<file path="src/rtl/debounce_pkg.sv">
// Shared defaults and width helper for the N-channel debouncer.
package debounce_pkg;

   localparam int DEFAULT_TICK_DIV            = 100000;
   localparam int DEFAULT_STABLE_TICKS        = 10;
   localparam int DEFAULT_REPEAT_DELAY_TICKS  = 500;
   localparam int DEFAULT_REPEAT_PERIOD_TICKS = 100;

   // Bits needed to hold values 0..v-1; never less than 1.
   function automatic int cnt_width(input int v);
      return (v <= 2) ? 1 : $clog2(v);
   endfunction

endpackage

</file>
<file path="src/rtl/debounce_channel.sv">
// One debouncer channel: 2-flop sync, stability filter, press/release strobes.
// Optional autorepeat of the press strobe when DEBOUNCE_AUTOREPEAT_EN is defined.
module debounce_channel
   import debounce_pkg::*;
#(
   parameter bit INVERT       = 1'b0,
   parameter int STABLE_TICKS = DEFAULT_STABLE_TICKS
`ifdef DEBOUNCE_AUTOREPEAT_EN
  ,parameter int REPEAT_DELAY_TICKS  = DEFAULT_REPEAT_DELAY_TICKS
  ,parameter int REPEAT_PERIOD_TICKS = DEFAULT_REPEAT_PERIOD_TICKS
`endif
) (
   input  logic clk,
   input  logic rst_n,
   input  logic raw_i,
   input  logic tick_i,
   output logic level_o,
   output logic press_o,
   output logic release_o
);

   localparam int CNT_W = cnt_width(STABLE_TICKS + 1);

   logic             s1_q, s1_d, s2_q, s2_d;
   logic             level_q, level_d;
   logic             press_q, press_d;
   logic             release_q, release_d;
   logic [CNT_W-1:0] cnt_q, cnt_d;
   logic             commit;
   logic             rpt_fire;

   // Sync chain and filter: any return to the committed level restarts the count.
   always_comb begin
      s1_d    = raw_i ^ INVERT;
      s2_d    = s1_q;
      cnt_d   = cnt_q;
      level_d = level_q;
      commit  = 1'b0;
      if (s2_q == level_q) begin
         cnt_d = '0;
      end else if (tick_i) begin
         if (cnt_q == CNT_W'(STABLE_TICKS - 1)) begin
            commit  = 1'b1;
            level_d = s2_q;
            cnt_d   = '0;
         end else begin
            cnt_d = cnt_q + CNT_W'(1);
         end
      end
   end

`ifdef DEBOUNCE_AUTOREPEAT_EN
   localparam int RPT_W = cnt_width(REPEAT_DELAY_TICKS + 1);

   logic [RPT_W-1:0] rpt_q, rpt_d;

   // Hold timer: first repeat after DELAY ticks, then reload so the next comes PERIOD later.
   always_comb begin
      rpt_d    = rpt_q;
      rpt_fire = 1'b0;
      if (!level_q || commit) begin
         rpt_d = '0;
      end else if (tick_i) begin
         if (rpt_q == RPT_W'(REPEAT_DELAY_TICKS - 1)) begin
            rpt_d    = RPT_W'(REPEAT_DELAY_TICKS - REPEAT_PERIOD_TICKS);
            rpt_fire = 1'b1;
         end else begin
            rpt_d = rpt_q + RPT_W'(1);
         end
      end
   end

   // Hold timer register.
   always_ff @(posedge clk or negedge rst_n) begin
      if (!rst_n) rpt_q <= '0;
      else        rpt_q <= rpt_d;
   end
`else
   assign rpt_fire = 1'b0;
`endif

   // Strobes land on the same edge as the level they announce.
   always_comb begin
      press_d   = (commit & s2_q) | rpt_fire;
      release_d = commit & ~s2_q;
   end

   // Channel state registers.
   always_ff @(posedge clk or negedge rst_n) begin
      if (!rst_n) begin
         s1_q      <= 1'b0;
         s2_q      <= 1'b0;
         cnt_q     <= '0;
         level_q   <= 1'b0;
         press_q   <= 1'b0;
         release_q <= 1'b0;
      end else begin
         s1_q      <= s1_d;
         s2_q      <= s2_d;
         cnt_q     <= cnt_d;
         level_q   <= level_d;
         press_q   <= press_d;
         release_q <= release_d;
      end
   end

   assign level_o   = level_q;
   assign press_o   = press_q;
   assign release_o = release_q;

endmodule

</file>
<file path="src/rtl/debouncer_n.sv">
// N-channel debouncer top: shared tick prescaler plus one debounce_channel per input.
// The release strobe port is named release_o since "release" is a reserved word.
// Define DEBOUNCE_AUTOREPEAT_EN to add press autorepeat while a channel is held.
module debouncer_n
   import debounce_pkg::*;
#(
   parameter int              N_CH                = 5,
   parameter int              TICK_DIV            = DEFAULT_TICK_DIV,
   parameter int              STABLE_TICKS        = DEFAULT_STABLE_TICKS,
   parameter logic [N_CH-1:0] ACTIVE_LOW          = '0,
   parameter int              REPEAT_DELAY_TICKS  = DEFAULT_REPEAT_DELAY_TICKS,
   parameter int              REPEAT_PERIOD_TICKS = DEFAULT_REPEAT_PERIOD_TICKS
) (
   input  logic            clk,
   input  logic            rst_n,
   input  logic [N_CH-1:0] raw_in,
   output logic [N_CH-1:0] level,
   output logic [N_CH-1:0] press,
   output logic [N_CH-1:0] release_o
);

   logic tick;

   // Reject configurations the filter and repeat timer cannot represent.
   if (STABLE_TICKS < 1 || TICK_DIV < 1 || REPEAT_PERIOD_TICKS < 1 ||
       REPEAT_PERIOD_TICKS > REPEAT_DELAY_TICKS) begin : g_bad_cfg
      $error("debouncer_n: invalid parameter set");
   end

   if (TICK_DIV == 1) begin : g_tick_always
      assign tick = 1'b1;
   end else begin : g_prescaler
      localparam int PRE_W = cnt_width(TICK_DIV);
      logic [PRE_W-1:0] pre_q, pre_d;

      // Free-running 0..TICK_DIV-1 counter; tick on the terminal count.
      always_comb begin
         tick  = (pre_q == PRE_W'(TICK_DIV - 1));
         pre_d = tick ? '0 : pre_q + PRE_W'(1);
      end

      // Prescaler register.
      always_ff @(posedge clk or negedge rst_n) begin
         if (!rst_n) pre_q <= '0;
         else        pre_q <= pre_d;
      end
   end

   for (genvar i = 0; i < N_CH; i++) begin : g_ch
      debounce_channel #(
         .INVERT             (ACTIVE_LOW[i]),
         .STABLE_TICKS       (STABLE_TICKS)
`ifdef DEBOUNCE_AUTOREPEAT_EN
        ,.REPEAT_DELAY_TICKS (REPEAT_DELAY_TICKS)
        ,.REPEAT_PERIOD_TICKS(REPEAT_PERIOD_TICKS)
`endif
      ) u_ch (
         .clk      (clk),
         .rst_n    (rst_n),
         .raw_i    (raw_in[i]),
         .tick_i   (tick),
         .level_o  (level[i]),
         .press_o  (press[i]),
         .release_o(release_o[i])
      );
   end

endmodule

</file>
<file path="config.mk">
export PLATFORM = asap7
export DESIGN_NAME = debouncer_n
export DESIGN_NICKNAME = d
export VERILOG_FILES = /design/src/rtl/debounce_pkg.sv /design/src/rtl/debounce_channel.sv /design/src/rtl/debouncer_n.sv
export SDC_FILE = /design/constraint.sdc
export NUM_CORES = 1
export LEC_CHECK = 0
export BUFFER_PORTS_ARGS = -buffer_cell BUFx2_ASAP7_75t_R
export CAP_MARGIN = 20
export CORE_MARGIN = 1.5
export CORE_UTILIZATION = 50
export CORNER = TC
export DETAILED_ROUTE_END_ITERATION = 7
export GPL_ROUTABILITY_DRIVEN = 0
export PLACE_DENSITY = 0.72
export SYNTH_ARGS = -nofsm -noshare
export SYNTH_HDL_FRONTEND = slang
export SYNTH_SLANG_ARGS = --single-unit
</file>
<file path="constraint.sdc">
# times in ps, capacitances in fF
create_clock -name clk -period 245 [get_ports clk]
set_input_delay 12.25 -clock clk [delete_from_list [all_inputs] [get_ports clk]]
set_output_delay 12.25 -clock clk [all_outputs]
set_load 5 [all_outputs]
</file>
### After elaboration in Yosys (flattened, before gate mapping)

Cells that the tools add are included.

* bits of input ports: 7
* output and inout bits: 15
* register bits: 62
* logic and storage cells: 109

* add/sub/neg operators: 6
* reduce and logical (&&, ||, !) cells: 10
* eq/ne operators: 11
* bitwise logic cells: 20
* mux-type cells: 31

Operators by type and width (count)
* $mux W4: 15
* $add A4 B1 Y4 const B: 5
* $eq A4 B4 Y1 const B: 5
* $add A17 B1 Y17 const B: 1
* $eq A17 B17 Y1 const B: 1
* $mux W17: 1
* $mux W1: 15
* $reduce_and A3 Y1: 5
* $and A1 B1 Y1: 10
* $not A1 Y1: 10
* $reduce_bool A2 Y1: 5
* $eq A1 B1 Y1: 5

### Logic depth before layout (Yosys ltp)

* depth after elaboration: 5
* mapped depth: 6
* mapped depth without buffers: 4

### By module

A second synthesis with hierarchy kept.

* cells, all modules: 272
* area, all modules: 44.061 µm²

Modules (own cells, without submodules)
* debounce_channel: instances 5, area an instance 6.371 µm², seq. area each 3.412 µm², cells an instance 40
* debouncer_n: instances 1, area an instance 12.203 µm², seq. area each 6.444 µm², cells an instance 72

### Worst setup path before layout

No wires, ideal clock.

* path type: flip-flop to flip-flop
* start: register g_prescaler.pre_q[0]
* end: register g_prescaler.pre_q[14]
* period minus slack after synthesis: 282.4 ps
* slack: -37.4 ps
* stages on the path, launching flop included: 6
* required time: 220.4 ps
* arrival: 257.8 ps
* buffers on the path: 1
* library setup time: 24.6 ps
* cells stage by stage: DFFASRHQNx1 -> OR5x1 -> BUFx3 -> OR5x1 -> OR3x1 -> XNOR2x1

* longest elaborated chain between the ends: 2
* elaborated cells on any way between the ends: 3
* classes of those cells: add/sub (1); eq/ne (1); mux (1)

RTL lines
* from (decl): line debouncer_n.sv:34 `logic [PRE_W-1:0] pre_q, pre_d;`
* from (signal assigned): line debouncer_n.sv:45 `else pre_q <= pre_d;`
* $add A17 B1 Y17 / $eq A17 B17 Y1 (equally long branches): line debouncer_n.sv:39, debouncer_n.sv:38
* $mux W17 *: line debouncer_n.sv:39 `pre_d = tick ? '0 : pre_q + PRE_W'(1);`
* net g_prescaler.pre_d[14]: line debouncer_n.sv:34

The timed path passes the listed nets; every way through them passes the cells marked *.
A chain may end at the register's enable or synchronous reset.

### Worst setup path after layout

* start: register g_prescaler.pre_q[4]
* end: register g_ch[1].u_ch.cnt_q[2]

* longest elaborated chain between the ends: 2

RTL lines
* $eq A17 B17 Y1: line debouncer_n.sv:38 `tick = (pre_q == PRE_W'(TICK_DIV - 1));`
* $reduce_bool A2 Y1 (no line)
* to (signal assigned): line debounce_channel.sv:100 `cnt_q <= cnt_d;`
* to (decl): line debounce_channel.sv:28 `logic [CNT_W-1:0] cnt_q, cnt_d;`

No other way between the ends.

==> qor.yml <==
drc: 0
worst_pin_slew_ps: 144
io_buffer_count: 21
synth.top_cell.area_share_pct: 47.7
layout_setup_ws_ps: -26.6
async_reset_ff_share_pct: 100
synth.area.top_cells: "DFFASRHQNx1 48%, AND3x1 6.0%, OA31x2 4.9%, INVx1 4.6%, OR4x1 4.6%"
yosys_warnings: 1
crit_buf_inv: 1
dp_slack_ps: -27.1
startpoint_type: "flop"
fmax_mhz: 3680
hold_violations: 0
synth_most_common_cell: "DFFASRHQNx1"
highest_layer: "M5"
synth-main-ff-cell: "DFFASRHQNx1"
period_minus_slack_ps: 272
fillers: 483
drive_above_1_share_pct: 36.7
via_count: 3671
r2r_cells: 5
dieArea_um2: 167
drt_first_pass_iters: 4
power.density_mw_per_mm2: 6490
crit_family: "simple AND/OR/NAND/NOR gates"
synth_area_leader_cell: "DFFASRHQNx1"
overflow: 0
p_leak_nw: 51.1
rsz0062_at_grt: "true"
synth_common_cells: "62 x DFFASRHQNx1, 52 x INVx1, 34 x AND3x1"
wl_um: 923
grt_pass1_wl_um: 1530
r2r_slack_ps: -27
finalSetupViolCount: 46
reg2reg_from: "g_prescaler.pre_q[4]$_DFF_PN0_"
fp.dieH_um: 12.9
cts_tree: "done"
root_buffer: "BUFx2"
syn_inst: 334
wl_m3_um: 489
post_drt_via_cell_ratio: 6.63
drt_first_iter_violations: 100
wl_m2_um: 325
syn_to_final_growth_pct: 26.8
insertion_delay_ps: 63
dieWidth_um: 12.9
crit_required_ps: 303
grt_max_degree: 63
drt-wirelength-per-cell_um: 1.67
dp_hpwl_um: 606
ys_seq_area_share_pct: 47.7
rows: 36
grt_pass1_vias: 3443
cts.htree.levels: 3
core_region_area_um2: 96.1
hold_class: "in2async"
design_area_um2: 62.5
r2r_end: "g_ch[1].u_ch.cnt_q[2]$_DFFE_PN0P_"
crit_fanout: 7
num_io_pins: 22
m4WireLength_um: 85
dpl_cell_area_um2: 57.9
crit_type: "reg2reg"
outcome: "complete, but fails checks"
max_stage_delay_ps: 75
n_antenna_cell: 0
clkSlewWorstSetupHoldPaths_ps: 29
maxSlewHeadroom_pct: 55.1
ir_drop_uv: 2680
arrival_ps: 330
failed_checks: "setup timing"
syn_avg_cell_area_um2: 0.148
cts.sinks: 62
clock_skew_ps: 5.90
crit_slowest_cell: "OR5x2"
grt_usage_pct: 6.97
syn_area_um2: 49.3
postRouteAntennaNets: 0
path_cells: "OR5x2, BUFx2, OR2x2, OR4x1, AO21x1"
initial_core_util_pct: 51.4
clk_path_buf_depth: 2
yosys_register_bits: 62
cts_made_buffers: 9
cap_violations: 0
synth_cell_types: 25
period_share_pct: 111
finalMaxSlewViolations: 0
finalNetCount: 487
crit_path_end_kind: "flop"
metrics by stage:
stage,utilization [%],instances,power [mW],hold slack (ps),TNS (ps)
after global placement,60.3,502,0.208,17.7,-453
after detailed placement,60.3,502,0.208,17.7,-629
after floorplan,-,395,0.199,-8.91,-464
final,65.1,554,0.406,6.58,-709
after CTS,64.4,547,0.408,2.01,-724
after global routing,65.1,554,0.419,3.04,-983
layer usage:
layer | vias up | track usage [%]
M1 | 1384 | -
M2 | 2015 | 15.3
M3 | 232 | 14.6
M4 | 40 | 1.87
M5 | 0 | 2.07
M6 | 0 | 0
M7 | - | 0
sequential cells by signal, indices dropped and copies added, names as in the netlist:
name and cells:
g_ch.u_ch.cnt_q 20, g_ch.u_ch.level_o 5, g_ch.u_ch.press_o 5, g_ch.u_ch.release_o 5
g_ch.u_ch.s1_q 5, g_ch.u_ch.s2_q 5, g_prescaler.pre_q 17
layout by cell type (no fill, tap or decap):
| cell type | netlist | layout |
|---|---|---|
| OAI21x1 | 4 | 4 |
| OR5x2 | 0 | 1 |
| INVx1 | 52 | 52 |
| NOR2x2 | 0 | 6 |
| XNOR2x2 | 2 | 2 |
| OA21x2 | 5 | 5 |
| BUFx2 | 25 | 55 |
| OR5x1 | 8 | 7 |
| DFFASRHQNx1 | 62 | 62 |
| AND4x1 | 16 | 16 |
| AO21x1 | 7 | 7 |
| TIEHIx1 | 1 | 62 |
| BUFx6f | 0 | 8 |
| AND5x2 | 1 | 1 |
| AND2x2 | 15 | 15 |
| OA31x2 | 11 | 11 |
| AND3x1 | 34 | 34 |
| AO32x1 | 5 | 5 |
| NOR2x1 | 9 | 4 |
| OR3x1 | 15 | 15 |
| OR4x1 | 22 | 22 |
| BUFx8 | 0 | 2 |
| XOR2x2 | 11 | 11 |
| BUFx4f | 0 | 1 |
| XNOR2x1 | 1 | 1 |
| BUFx3 | 3 | 46 |
| NAND2x1 | 8 | 8 |
| BUFx10 | 0 | 2 |
| AND5x1 | 6 | 6 |
| OR2x2 | 6 | 6 |
| AO31x2 | 5 | 5 |
where the power goes:
| part | switching, mW | internal [mW] | leakage, nW |
|---|---|---|---|
| registers | 0.00152 | 0.179 | 9.30 |
| logic | 0.0181 | 0.0103 | 40.1 |
| clock network | 0.0997 | 0.0978 | 1.71 |
| total | 0.119 | 0.287 | 51.1 |
worst register-to-register path: cells and delay by family (launching register included):
family,cells,stage delay [ps]
AOI/OAI and AO/OA,1,23
buffers and inverters,1,37
DFF,1,66
and+or+nand+nor,3,143
cell type report:
type / instances / area (um^2) / area share [%]
tie: 62 / 2.71 / 4.34
tap: 72 / 2.10 / 3.36
inverter: 52 / 2.27 / 3.64
timing repair buffer: 101 / 8.66 / 13.8
clock buffer: 13 / 1.41 / 2.26
multi-input combinational: 192 / 21.9 / 35.0
sequential: 62 / 23.5 / 37.6
logic make-up after synthesis:
kind of cell | Yosys count | synth area share (%)
AND/OR/NAND/NOR | 140 | 27.2
buffers and inverters | 80 | 8.84
XOR/XNOR | 14 | 4.58
other | 1 | 0.0887
AO/OA/AOI/OAI | 37 | 11.6
flip-flops | 62 | 47.7
worst max-delay path by stage:
stage                     depth (start not counted)                           endpoint                            from  slack [ps]
after detailed placement                          5    g_prescaler.pre_q[10]$_DFF_PN0_  g_prescaler.pre_q[1]$_DFF_PN0_         -27
after CTS                                         5  g_ch[1].u_ch.cnt_q[2]$_DFFE_PN0P_  g_prescaler.pre_q[4]$_DFF_PN0_         -24
after global placement                            5    g_prescaler.pre_q[10]$_DFF_PN0_  g_prescaler.pre_q[1]$_DFF_PN0_         -19
after global routing                              5  g_ch[1].u_ch.cnt_q[2]$_DFFE_PN0P_  g_prescaler.pre_q[4]$_DFF_PN0_         -29
after floorplan                                   6    g_prescaler.pre_q[10]$_DFF_PN0_  g_prescaler.pre_q[1]$_DFF_PN0_         -30
final                                             5  g_ch[1].u_ch.cnt_q[2]$_DFFE_PN0P_  g_prescaler.pre_q[4]$_DFF_PN0_         -27
what timing repair did:
item / 4_1_cts / 5_1_grt
setup endpoints to repair: 46 / 47
cloned: 3 / 1
hold endpoints to repair: 67 / 17
hold buffers: 22 / 1
setup buffers: 7 / 5
gates resized for setup: 4 / 1
pin swaps: 19 / 13
No activity file was read; power rests on OpenSTA's default activity.
